==> config.mk <==
export PLATFORM = asap7
export DESIGN_NAME = dump_sequencer_flat
export DESIGN_NICKNAME = d
export VERILOG_FILES = /design/src/rtl/dump_sequencer_if.sv /design/src/rtl/dump_sequencer.sv /design/src/flat_wrapper.sv
export SDC_FILE = /design/constraint.sdc
export NUM_CORES = 1
export LEC_CHECK = 0
export BUFFER_PORTS_ARGS = -buffer_cell BUFx2_ASAP7_75t_R
export CORE_AREA = 2 2 25.4 25.6
export CORNER = BC
export DETAILED_ROUTE_END_ITERATION = 10
export DIE_AREA = 0 0 27.4 27.6
export SYNTH_ARGS = -nofsm -noshare
export SYNTH_HDL_FRONTEND = slang
export SYNTH_SLANG_ARGS = --single-unit
export TNS_END_PERCENT = 1
==> constraint.sdc <==
# times in ps, capacitances in fF
create_clock -name clk -period 670 [get_ports clk]
set_input_delay 134 -clock clk [delete_from_list [all_inputs] [get_ports clk]]
set_output_delay 134 -clock clk [all_outputs]
set_load 1 [all_outputs]
==> src/rtl/dump_sequencer_if.sv <==
// Signal bundle between a display controller and dump_sequencer: sweep controls,
// the datapath snapshot inputs and the per-entry display outputs.
interface dump_sequencer_if;
  logic              start;
  logic              step;
  logic              auto_en;
  logic [31:0][11:0] registers;
  logic [31:0][11:0] memoria;
  logic [4:0]        index;
  logic              src;
  logic              neg;
  logic [3:0]        digit3;
  logic [3:0]        digit2;
  logic [3:0]        digit1;
  logic [3:0]        digit0;
  logic              digits_valid;
  logic              busy;
  logic              done;

  modport master (
    output start, step, auto_en, registers, memoria,
    input  index, src, neg, digit3, digit2, digit1, digit0, digits_valid, busy, done
  );

  modport slave (
    input  start, step, auto_en, registers, memoria,
    output index, src, neg, digit3, digit2, digit1, digit0, digits_valid, busy, done
  );
endinterface

==> src/rtl/dump_sequencer.sv <==
// Sweeps the register file, then data memory, converting each 12-bit two's-complement
// word to a sign flag plus four BCD digits held for display until the next advance.
module dump_sequencer #(
  parameter int AUTO_TICKS = 16
) (
  input logic             clk,
  input logic             rst_n,
  dump_sequencer_if.slave bus
);

  localparam int DW = (AUTO_TICKS > 1) ? $clog2(AUTO_TICKS) : 1;
  localparam logic [DW-1:0] DWELL_LAST = DW'(AUTO_TICKS - 1);

  typedef enum logic [2:0] {
    IDLE    = 3'd0,
    LOAD    = 3'd1,
    CONVERT = 3'd2,
    SHOW    = 3'd3,
    DONE    = 3'd4
  } state_t;

  state_t        state_q, state_d;
  logic          start_q, start_d;
  logic          step_meta_q, step_meta_d;
  logic          step_sync_q, step_sync_d;
  logic          step_prev_q, step_prev_d;
  logic [DW-1:0] dwell_q, dwell_d;
  logic [3:0]    bit_cnt_q, bit_cnt_d;
  logic [27:0]   dd_q, dd_d;
  logic [4:0]    index_q, index_d;
  logic          src_q, src_d;
  logic          neg_q, neg_d;
  logic [15:0]   bcd_q, bcd_d;
  logic          valid_q, valid_d;
  logic          busy_q, busy_d;
  logic          done_q, done_d;
  logic          step_evt_s;
  logic          advance_s;
  logic [11:0]   word_s;
  logic [27:0]   dd_step_s;

  function automatic logic [11:0] magnitude(input logic [11:0] w);
    logic [11:0] m;
    if (w[11]) begin
      m = ~w + 12'd1;
    end else begin
      m = w;
    end
    return m;
  endfunction

  // One double-dabble iteration: bump every BCD nibble >= 5 by 3, then shift in the next binary bit.
  function automatic logic [27:0] dabble_step(input logic [27:0] v);
    logic [27:0] t;
    t = v;
    for (int i = 0; i < 4; i++) begin
      if (t[12 + 4*i +: 4] >= 4'd5) begin
        t[12 + 4*i +: 4] = t[12 + 4*i +: 4] + 4'd3;
      end else begin
        t[12 + 4*i +: 4] = t[12 + 4*i +: 4];
      end
    end
    return {t[26:0], 1'b0};
  endfunction

  // Next-state and next-output computation; start (registered) overrides everything else.
  always_comb begin
    state_d     = state_q;
    start_d     = bus.start;
    step_meta_d = bus.step;
    step_sync_d = step_meta_q;
    step_prev_d = step_sync_q;
    dwell_d     = dwell_q;
    bit_cnt_d   = bit_cnt_q;
    dd_d        = dd_q;
    index_d     = index_q;
    src_d       = src_q;
    neg_d       = neg_q;
    bcd_d       = bcd_q;
    step_evt_s  = step_sync_q & ~step_prev_q;
    advance_s   = step_evt_s | (bus.auto_en & (dwell_q == DWELL_LAST));
    word_s      = src_q ? bus.memoria[index_q] : bus.registers[index_q];
    dd_step_s   = dabble_step(dd_q);

    if (start_q) begin
      state_d = LOAD;
      index_d = 5'd0;
      src_d   = 1'b0;
    end else begin
      case (state_q)
        LOAD: begin
          neg_d     = word_s[11];
          dd_d      = {16'd0, magnitude(word_s)};
          bit_cnt_d = 4'd0;
          state_d   = CONVERT;
        end
        CONVERT: begin
          dd_d      = dd_step_s;
          bit_cnt_d = bit_cnt_q + 4'd1;
          if (bit_cnt_q == 4'd11) begin
            state_d = SHOW;
            bcd_d   = dd_step_s[27:12];
            dwell_d = '0;
          end else begin
            state_d = CONVERT;
          end
        end
        SHOW: begin
          if (!advance_s) begin
            dwell_d = dwell_q + DW'(1);
          end else if (src_q && (index_q == 5'd31)) begin
            state_d = DONE;
          end else begin
            state_d = LOAD;
            index_d = index_q + 5'd1;
            src_d   = src_q | (index_q == 5'd31);
          end
        end
        default: begin
          state_d = state_q;
        end
      endcase
    end

    busy_d  = (state_d == LOAD) || (state_d == CONVERT) || (state_d == SHOW);
    done_d  = (state_d == DONE);
    valid_d = (state_d == SHOW);
  end

  // State, synchronizer, converter and registered outputs.
  always_ff @(posedge clk or negedge rst_n) begin
    if (!rst_n) begin
      state_q     <= IDLE;
      start_q     <= 1'b0;
      step_meta_q <= 1'b0;
      step_sync_q <= 1'b0;
      step_prev_q <= 1'b0;
      dwell_q     <= '0;
      bit_cnt_q   <= 4'd0;
      dd_q        <= 28'd0;
      index_q     <= 5'd0;
      src_q       <= 1'b0;
      neg_q       <= 1'b0;
      bcd_q       <= 16'd0;
      valid_q     <= 1'b0;
      busy_q      <= 1'b0;
      done_q      <= 1'b0;
    end else begin
      state_q     <= state_d;
      start_q     <= start_d;
      step_meta_q <= step_meta_d;
      step_sync_q <= step_sync_d;
      step_prev_q <= step_prev_d;
      dwell_q     <= dwell_d;
      bit_cnt_q   <= bit_cnt_d;
      dd_q        <= dd_d;
      index_q     <= index_d;
      src_q       <= src_d;
      neg_q       <= neg_d;
      bcd_q       <= bcd_d;
      valid_q     <= valid_d;
      busy_q      <= busy_d;
      done_q      <= done_d;
    end
  end

  assign bus.index        = index_q;
  assign bus.src          = src_q;
  assign bus.neg          = neg_q;
  assign bus.digit3       = bcd_q[15:12];
  assign bus.digit2       = bcd_q[11:8];
  assign bus.digit1       = bcd_q[7:4];
  assign bus.digit0       = bcd_q[3:0];
  assign bus.digits_valid = valid_q;
  assign bus.busy         = busy_q;
  assign bus.done         = done_q;

endmodule

==> src/flat_wrapper.sv <==
// flat-port wrapper written by rule: the top's interface ports become plain ports
module dump_sequencer_flat 
#(
  parameter int AUTO_TICKS = 16
)
  (clk, rst_n, bus_start, bus_step, bus_auto_en, bus_registers, bus_memoria, bus_index, bus_src, bus_neg, bus_digit3, bus_digit2, bus_digit1, bus_digit0, bus_digits_valid, bus_busy, bus_done);
  dump_sequencer_if bus_i ();
  input logic clk;
  input logic rst_n;
  input wire logic [$bits(bus_i.start)-1:0] bus_start;
  input wire logic [$bits(bus_i.step)-1:0] bus_step;
  input wire logic [$bits(bus_i.auto_en)-1:0] bus_auto_en;
  input wire logic [$bits(bus_i.registers)-1:0] bus_registers;
  input wire logic [$bits(bus_i.memoria)-1:0] bus_memoria;
  output wire logic [$bits(bus_i.index)-1:0] bus_index;
  output wire logic [$bits(bus_i.src)-1:0] bus_src;
  output wire logic [$bits(bus_i.neg)-1:0] bus_neg;
  output wire logic [$bits(bus_i.digit3)-1:0] bus_digit3;
  output wire logic [$bits(bus_i.digit2)-1:0] bus_digit2;
  output wire logic [$bits(bus_i.digit1)-1:0] bus_digit1;
  output wire logic [$bits(bus_i.digit0)-1:0] bus_digit0;
  output wire logic [$bits(bus_i.digits_valid)-1:0] bus_digits_valid;
  output wire logic [$bits(bus_i.busy)-1:0] bus_busy;
  output wire logic [$bits(bus_i.done)-1:0] bus_done;
  assign bus_i.start = bus_start;
  assign bus_i.step = bus_step;
  assign bus_i.auto_en = bus_auto_en;
  assign bus_i.registers = bus_registers;
  assign bus_i.memoria = bus_memoria;
  assign bus_index = bus_i.index;
  assign bus_src = bus_i.src;
  assign bus_neg = bus_i.neg;
  assign bus_digit3 = bus_i.digit3;
  assign bus_digit2 = bus_i.digit2;
  assign bus_digit1 = bus_i.digit1;
  assign bus_digit0 = bus_i.digit0;
  assign bus_digits_valid = bus_i.digits_valid;
  assign bus_busy = bus_i.busy;
  assign bus_done = bus_i.done;
  dump_sequencer #(.AUTO_TICKS(AUTO_TICKS)) u_core (.clk(clk), .rst_n(rst_n), .bus(bus_i));
endmodule
Yosys cells after proc, flatten, opt, wreduce, memory -nomap -nowiden. Cells that the tools add are included.

Register bits after elaboration: 69. Bits of input ports: 773. Output and inout bits: 26. Word-level logic and storage cells: 88.

Add/sub/neg operators: 8. Order comparisons: 5. Equal/unequal tests: 13. Multiplexer cells: 28. Bitwise operators: 7. Reductions and logical operators: 12.

Operators by type and width (count): $bmux W12 S5 (2); $pmux W28 S2 (1); $mux W12 (4); $mux W4 (5); $mux W5 (4); $ge A4 B3 Y1 const B (4); $pmux W4 S2 (2); $add A12 B1 Y12 const B (1); $add A4 B2 Y4 const B (3); $eq A3 B2 Y1 const B (4); $mux W3 (4); $not A12 Y12 (1); $pmux W3 S3 (1); $add A4 B1 Y4 const B (2); $eq A4 B4 Y1 const B (2); $reduce_bool A2 Y1 (4); $eq A3 B1 Y1 const B (2); $lt A5 B6 Y1 const B (1); $reduce_and A3 Y1 (2); $add A5 B1 Y5 const B (1); $eq A5 B5 Y1 const B (1); $mux W1 (5); $ne A2 B1 Y1 const B (2); $reduce_and A2 Y1 (2); 9 further kinds (13).

Logic depth before layout (Yosys ltp). Gate-level depths: netlist of run 1.

Word-level depth: 9. Depth in mapped cells: 15. Gate-level depth less buffers: 10.

Worst setup path after synthesis of run 1. OpenSTA, ideal clock, no wires.

Path kind: input to register. Start: input bus_memoria[371]. End: register u_core.dd_q[9]. Library setup time: 15.5 ps. Data arrival time: 319.8 ps. Data required time: 654.5 ps. Path slack: 334.7 ps. Cell stages on the path: 10. Buffers on the path: 1. Cells stage by stage: NAND2x1 OA211x2 OR3x1 OA211x2 OA211x2 AO211x2 BUFx3 AO21x1 XNOR2x1 AOI221x1.

Longest elaborated chain between the ends: 5.

RTL lines: from (decl) (RTL line flat_wrapper.sv:14) `input wire logic [$bits(bus_i.memoria)-1:0] bus_memoria;`; $bmux W12 S5 (RTL line dump_sequencer.sv:82) `word_s = src_q ? bus.memoria[index_q] : bus.registers[index_q];`; $mux W12 (implied by the code) (RTL line dump_sequencer.sv:82); $mux W12 (RTL line dump_sequencer.sv:82); $mux W12 (RTL line dump_sequencer.sv:44) `if (w[11]) begin`; $pmux W28 S2 (RTL line dump_sequencer.sv:90) `case (state_q)`; to (signal assigned) (RTL line dump_sequencer.sv:140) `dd_q <= 28'd0;`; to (signal assigned) (RTL line dump_sequencer.sv:156) `dd_q <= dd_d;`; to (decl) (RTL line dump_sequencer.sv:29) `logic [27:0] dd_q, dd_d;`.

Every way passes these cells. The select of a mux whose other input is x is not followed. A chain may end at the register's enable or synchronous reset.

Worst setup path after layout of run 1.
Start: register u_core.index_q[0], in the netlist u_core.bus.index[0]. End: register u_core.dd_q[11].

Longest elaborated chain between the ends: 7. Elaborated cells between the ends (all ways): 9. Classes of those cells: add/sub (1); mux (7); bitwise (1).

RTL lines: from (decl) (RTL line dump_sequencer.sv:30) `logic [4:0] index_q, index_d;`; from (signal assigned) (RTL line dump_sequencer.sv:157) `index_q <= index_d;`; $bmux W12 S5 (RTL line dump_sequencer.sv:82); $mux W12 (implied by the code) (RTL line dump_sequencer.sv:82); $mux W12 (*) (RTL line dump_sequencer.sv:82); $not A12 Y12 (RTL line dump_sequencer.sv:45) `m = ~w + 12'd1;`; $add A12 B1 Y12 (RTL line dump_sequencer.sv:45); $mux W12 (*) (RTL line dump_sequencer.sv:44); $pmux W28 S2 (*) (RTL line dump_sequencer.sv:90).

Mark *: on every way between the ends. The rest lies on a longest branch, timed or not. The select of a mux whose other input is x is not followed.

==> impl_metrics.tcl, run 1 <==
set metrics [dict create \
    cts_max_path_buffers 2 \
    pin_count 799 \
    drv_cap 0 \
    synth_common_cells "AO21x1 (278), AND2x2 (243), INVx1 (190), NAND2x1 (188), OA211x2 (177)" \
    pwr-share-seq_pct 21.4 \
    clock-sinks 69 \
    layout.cells.non_filler 2680 \
    startpoint "u_core.bus.index[0]" \
    stdcell_area_um2 242.7 \
    synth_area_leaders "DFFASRHQNx1 (14%), AO21x1 (13%), AND2x2 (11%)" \
    diodes 0 \
    dr_wl_m4_um 1470 \
    m2Wirelength_um 2921 \
    ant_nets 0 \
    setup_slack_ps -107.5 \
    top_signal_layer_used "M7" \
    cts_setup_buffers 0 \
    first_global_vias 19120 \
    critical_path_required_ps 695 \
    path_class "flip-flop to flip-flop" \
    wl_um 9471 \
    finalCritPeriodShare_pct 116.0 \
    synth_cells 1775 \
    cp.arrival_ps 803 \
    vdd_drop_max_v 0.001499 \
    setup_viol 11 \
    slew_violations 150 \
    yosys.cell_count.top_type "AO21x1" \
    wl_per_cell_um 3.534 \
    async_reset_ff_share_pct 100.0 \
    dp_hpwl_um 7886 \
    nFillCells 3079 \
    ys_ff_latch 69 \
    hold_depth 1 \
    start_kind "flip-flop" \
    drt_pass1_iterations 4 \
    min_to "u_core.step_prev_d" \
    violations "slew limit, setup timing" \
    cp-end-kind "flip-flop" \
    vias 20680 \
    synth_top_cell_by_area "DFFASRHQNx1" \
    hold_violations 0 \
    start_util_pct 34.17 \
    area_delta_synth_final_pct 31.12 \
    track_usage_pct 14.20 \
    reg2reg_depth 14 \
    r2r_start "u_core.bus.index[0]" \
    yosys_warnings 1 \
    route.m3.wl_um 3667 \
    die_w_um 27.40 \
    hold_class "flip-flop to flip-flop" \
    status "finished with violations" \
    worst-path-max-fanout 197 \
    drt_iter0_markers 665 \
    insertion_delay_ps 41 \
    syn-cell-area_um2 185.1 \
    yosysSeqAreaShare_pct 14.13 \
    finalClockSkew_ps 2.648 \
    maxSlewHeadroom_pct -82.41 \
    netlist.area_leader.share_pct 14.13 \
    p_leak_nw 156.3 \
    cts_root_buffer "BUFx8" \
    dp_cells 2662 \
    r2r-end "u_core.dd_q[11]" \
    synth.distinct_cells 41 \
    cts_resized 0 \
    place_area_um2 239.5 \
    cts_tree "done" \
    via_per_inst 7.717 \
    ctsHoldBuffers 0 \
    utilization_pct 44.81 \
    powerDensity_nw_per_um2 2750 \
    coreArea_um2 541.7 \
    p_comb_share_pct 57.3 \
    drive_gt1_share_pct 53.71 \
    place_congestion 0.6351 \
    syn_avg_cell_area_um2 0.1043 \
    htree_levels 3 \
    grt_pass1_wl_um 12910 \
    setup-tns-final_ps -813.6 \
    p_switching_uw 235.9 \
    min_from "u_core.step_meta_q" \
    power_uw 667.5 \
    row_count 86 \
    cts_buffers 9 \
    die_y_um 27.60 \
    die-area_um2 756.2 \
    overflow 0 \
    grt_max_degree 375 \
    worstMarginPinSlew_ps 583.7 \
    fmax_ghz 1.286 \
    ys.flop_type "DFFASRHQNx1" \
    switching_share_pct 35.35 \
    io_buffers 798 \
    route.detailed.drc 0 \
    layout.nets 3276 \
    internal_power_uw 431.4 \
    period_minus_slack_ps 777.5 \
    path_clk_slew_ps 12 \
    rrSetupSlack_ps -108 \
    clock_power_share_pct 21.3 \
    rsz0062_at_grt "no" \
]
-- worst max-delay path by stage --
stage | depth (start not counted) | slack (ps) | end
after global placement | 11 | 207 | u_core.dd_q[9]
after CTS | 11 | 177 | u_core.dd_q[9]
after global routing | 14 | 3 | u_core.dd_q[9]
after detailed placement | 12 | 193 | u_core.dd_q[11]
after floorplan | 10 | 335 | u_core.dd_q[9]
final | 14 | -108 | u_core.dd_q[11]
-- cells in the final DEF, fill, tap and decap left out, types with 11 or more instances in the layout --
cell type / instances
INVx1: 187
AOI22x1: 80
AO21x1: 278
BUFx2: 800
AOI21x1: 31
OA33x2: 12
TIEHIx1: 69
OA21x2: 29
AOI211x1: 11
NAND2x1: 188
BUFx3: 11
DFFASRHQNx1: 69
AND2x2: 243
AND3x1: 77
OAI21x1: 47
OR3x1: 54
OA211x2: 177
AO221x1: 13
OR2x2: 34
OAI22x1: 15
-- layout make-up --
class	instances	area [um2]	area share, %
timing repair buffer	814	60.74	25.03
sequential	69	26.16	10.78
tie	69	3.018	1.243
tap	172	5.016	2.066
clock buffer	13	2.129	0.8770
inverter	191	8.456	3.484
multi-input combinational	1349	137.0	56.44
clock inverter	3	0.2187	0.09011
-- metal layers --
metal | GRT usage (%) | up-vias
M5 | 11.90 | 8
M2 | 26.05 | 10690
M7 | 0.1330 | -
M1 | - | 7613
M4 | 9.478 | 610
M6 | 0.2482 | 6
M3 | 23.60 | 1753
-- worst max-delay path: stages, from the launching register on --
cell,delay (ps)
DFFASRHQNx1,61
BUFx24,29
BUFx24,21
BUFx24,60
BUFx3,106
AND2x2,40
AO21x1,18
AOI22x1,11
AND3x1,22
OA33x2,20
AND2x2,21
AND3x1,26
AND3x1,22
AOI21x1,9
OAI22x1,14
-- registers in the layout, summed over array words and instances (netlist names) --
signal                   flops
u_core.dwell_q               4
u_core.step_prev_d           1
u_core.bus.src               1
u_core.bus.done              1
u_core.bus.neg               1
u_core.bcd_q                16
u_core.bus.digits_valid      1
u_core.start_q               1
u_core.step_prev_q           1
u_core.bus.busy              1
u_core.bit_cnt_q             4
u_core.bus.index             5
u_core.state_q               3
u_core.dd_q                 28
u_core.step_meta_q           1
-- kinds of logic after synthesis --
kind of cell	after synthesis	synth area share (%)
and+or+nand+nor	624	29.68
other	1	0.02363
buffers and inverters	356	11.88
xor gates and xnor gates	13	1.158
AOI/OAI and AO/OA	712	43.13
DFF	69	14.13
-- power groups by stage --
stage | clock (mW) | combinational (mW) | sequential (mW)
floorplan | 0 | 0.244 | 0.142
global placement | 0 | 0.373 | 0.145
detailed placement | 0 | 0.376 | 0.145
CTS | 0.143 | 0.376 | 0.143
global route | 0.149 | 0.392 | 0.144
finish | 0.142 | 0.382 | 0.143
-- stage by stage --
step | worst slack, ps | hold slack [ps]
2_1_floorplan | 334.7 | 30.83
3_3_place_gp | 206.8 | 31.13
3_5_place_dp | 192.7 | 31.59
4_1_cts | 177.0 | 29.91
5_1_grt | 2.859 | 29.60
6_report | -107.5 | 29.00
Note: power is estimated with default switching activity, not from simulation.
==> run 2: changes to the inputs <==
--- a/config.mk
+++ b/config.mk
@@ -10,6 +10,8 @@
 export CORNER = BC
 export DETAILED_ROUTE_END_ITERATION = 10
 export DIE_AREA = 0 0 27.4 27.6
+export HOLD_SLACK_MARGIN = 15.0
+export SETUP_SLACK_MARGIN = 10.0
 export SYNTH_ARGS = -nofsm -noshare
 export SYNTH_HDL_FRONTEND = slang
 export SYNTH_SLANG_ARGS = --single-unit
==> impl_metrics.tcl, run 2 (same netlist as run 1, synthesis figures left out) <==
set metrics [dict create \
    status "finished with violations" \
    violations "slew limit, setup timing" \
    cts_setup_buffers 0 \
    worstMarginPinSlew_ps 498.7 \
    hold_violations 0 \
    place_congestion 0.6351 \
    place_area_um2 239.5 \
    setup-tns-final_ps -301.4 \
    vdd_drop_max_v 0.001499 \
    drt_iter0_markers 702 \
    start_util_pct 34.17 \
    wl_um 9474 \
    area_delta_synth_final_pct 31.14 \
    fmax_ghz 1.375 \
    largest_reg_flops 28 \
    powerDensity_nw_per_um2 2747 \
    rsz0062_at_grt "no" \
    path_clk_slew_ps 12 \
    p_leak_nw 156.3 \
    layout_commonest_cell "BUFx2" \
    utilization_pct 44.81 \
    coreArea_um2 541.7 \
    grt_pass1_wl_um 12910 \
    finalClockSkew_ps 2.872 \
    pin_count 799 \
    dp_hpwl_um 7886 \
    worst-path-max-fanout 197 \
    clock-sinks 69 \
    ctsHoldBuffers 0 \
    route.detailed.drc 0 \
    wl_per_cell_um 3.535 \
    mostFrequentLayoutCells "BUFx2 (800), AO21x1 (278), AND2x2 (243), NAND2x1 (188), INVx1 (187)" \
    hold_class "flip-flop to flip-flop" \
    finalCritPeriodShare_pct 108.6 \
    first_global_vias 19120 \
    layout.nets 3276 \
    maxSlewHeadroom_pct -55.84 \
    start_kind "flip-flop" \
    setup_slack_ps -57.38 \
    vias 20690 \
    cp-end-kind "flip-flop" \
    die-area_um2 756.2 \
    ant_nets 0 \
    nFillCells 3078 \
    die_y_um 27.60 \
    io_buffers 798 \
    drv_cap 0 \
    cts_root_buffer "BUFx8" \
    cts_buffers 9 \
    drt_pass1_iterations 4 \
    via_per_inst 7.722 \
    path_class "flip-flop to flip-flop" \
    setup_viol 10 \
    cts_resized 0 \
    diodes 0 \
    grt_max_degree 375 \
    track_usage_pct 14.20 \
    cts_max_path_buffers 2 \
    regMostFlops "u_core.dd_q" \
    row_count 86 \
    insertion_delay_ps 41 \
    htree_levels 3 \
    critical_path_required_ps 695 \
    overflow 0 \
    period_minus_slack_ps 727.4 \
    cts_tree "done" \
    cp.arrival_ps 753 \
    die_w_um 27.40 \
    stdcell_area_um2 242.7 \
    drive_gt1_share_pct 53.71 \
    slew_violations 159 \
]
run 2: cell count changes in the layout (fill, tap and decap cells not counted):
cell    before  now
BUFx3       11   10
BUFx4f       0    1
run 2: worst paths after layout:
| check | start | to | slack (ps) | cells past startpoint |
|---|---|---|---|---|
| max in group asynchronous | rst_n | u_core.dd_q[1] | 482 | 1 |
| min in group asynchronous | rst_n | u_core.bcd_q[13] | 130 | 1 |
| hold / removal | u_core.step_meta_q | u_core.step_prev_d | 29 | 1 |
| setup / recovery | u_core.bus.index[0] | u_core.dd_q[11] | -57 | 14 |
| setup reg to reg | u_core.bus.index[0] | u_core.dd_q[11] | -57 | 14 |
| hold reg to reg | u_core.step_meta_q | u_core.step_prev_d | 29 | 1 |
run 2: worst max-delay path: stages, from the launching register on:
cell,delay (ps)
DFFASRHQNx1,61
BUFx24,29
BUFx24,21
BUFx24,60
BUFx4f,88
AND2x2,37
AO21x1,18
AOI22x1,11
AND3x1,22
OA33x2,20
AND2x2,21
AND3x1,26
AND3x1,22
AOI21x1,9
OAI22x1,14
run 2: per-stage QoR:
stage / total power [mW] / cells / hold WS, ps / setup WS, ps
after global placement: 0.5173 / 2662 / 31.13 / 206.8
after floorplan: 0.3859 / 1843 / 30.83 / 334.7
final: 0.6667 / 2680 / 29.03 / -57.38
after detailed placement: 0.5205 / 2662 / 31.59 / 192.7
after CTS: 0.6625 / 2678 / 29.91 / 177.0
after global routing: 0.6853 / 2680 / 29.60 / 23.41
run 2: layer usage:
metal | track usage [%] | up-vias | share of wire, % | wire [um]
M1 | - | 7613 | - | -
M2 | 26.05 | 10690 | 31 | 2918
M3 | 23.60 | 1763 | 39 | 3671
M4 | 9.478 | 612 | 16 | 1473
M5 | 11.90 | 8 | 15 | 1383
M6 | 0.2482 | 6 | 0.18 | 17
M7 | 0.1330 | - | 0.095 | 9
run 2: cell type report:
cell class	instances	area (um2)	area share, %
Clock buffer	13	2.129	0.8769
Clock inverter	3	0.2187	0.09010
Inverter	191	8.456	3.484
Multi-Input combinational cell	1349	137.0	56.43
Sequential cell	69	26.16	10.78
Tap cell	172	5.016	2.066
Tie cell	69	3.018	1.243
Timing Repair Buffer	814	60.77	25.03
run 2: where the power goes:
group          switching (mW)  internal, mW
clock network          0.0590        0.0832
logic                   0.160         0.222
registers              0.0173         0.126
total                   0.236         0.431
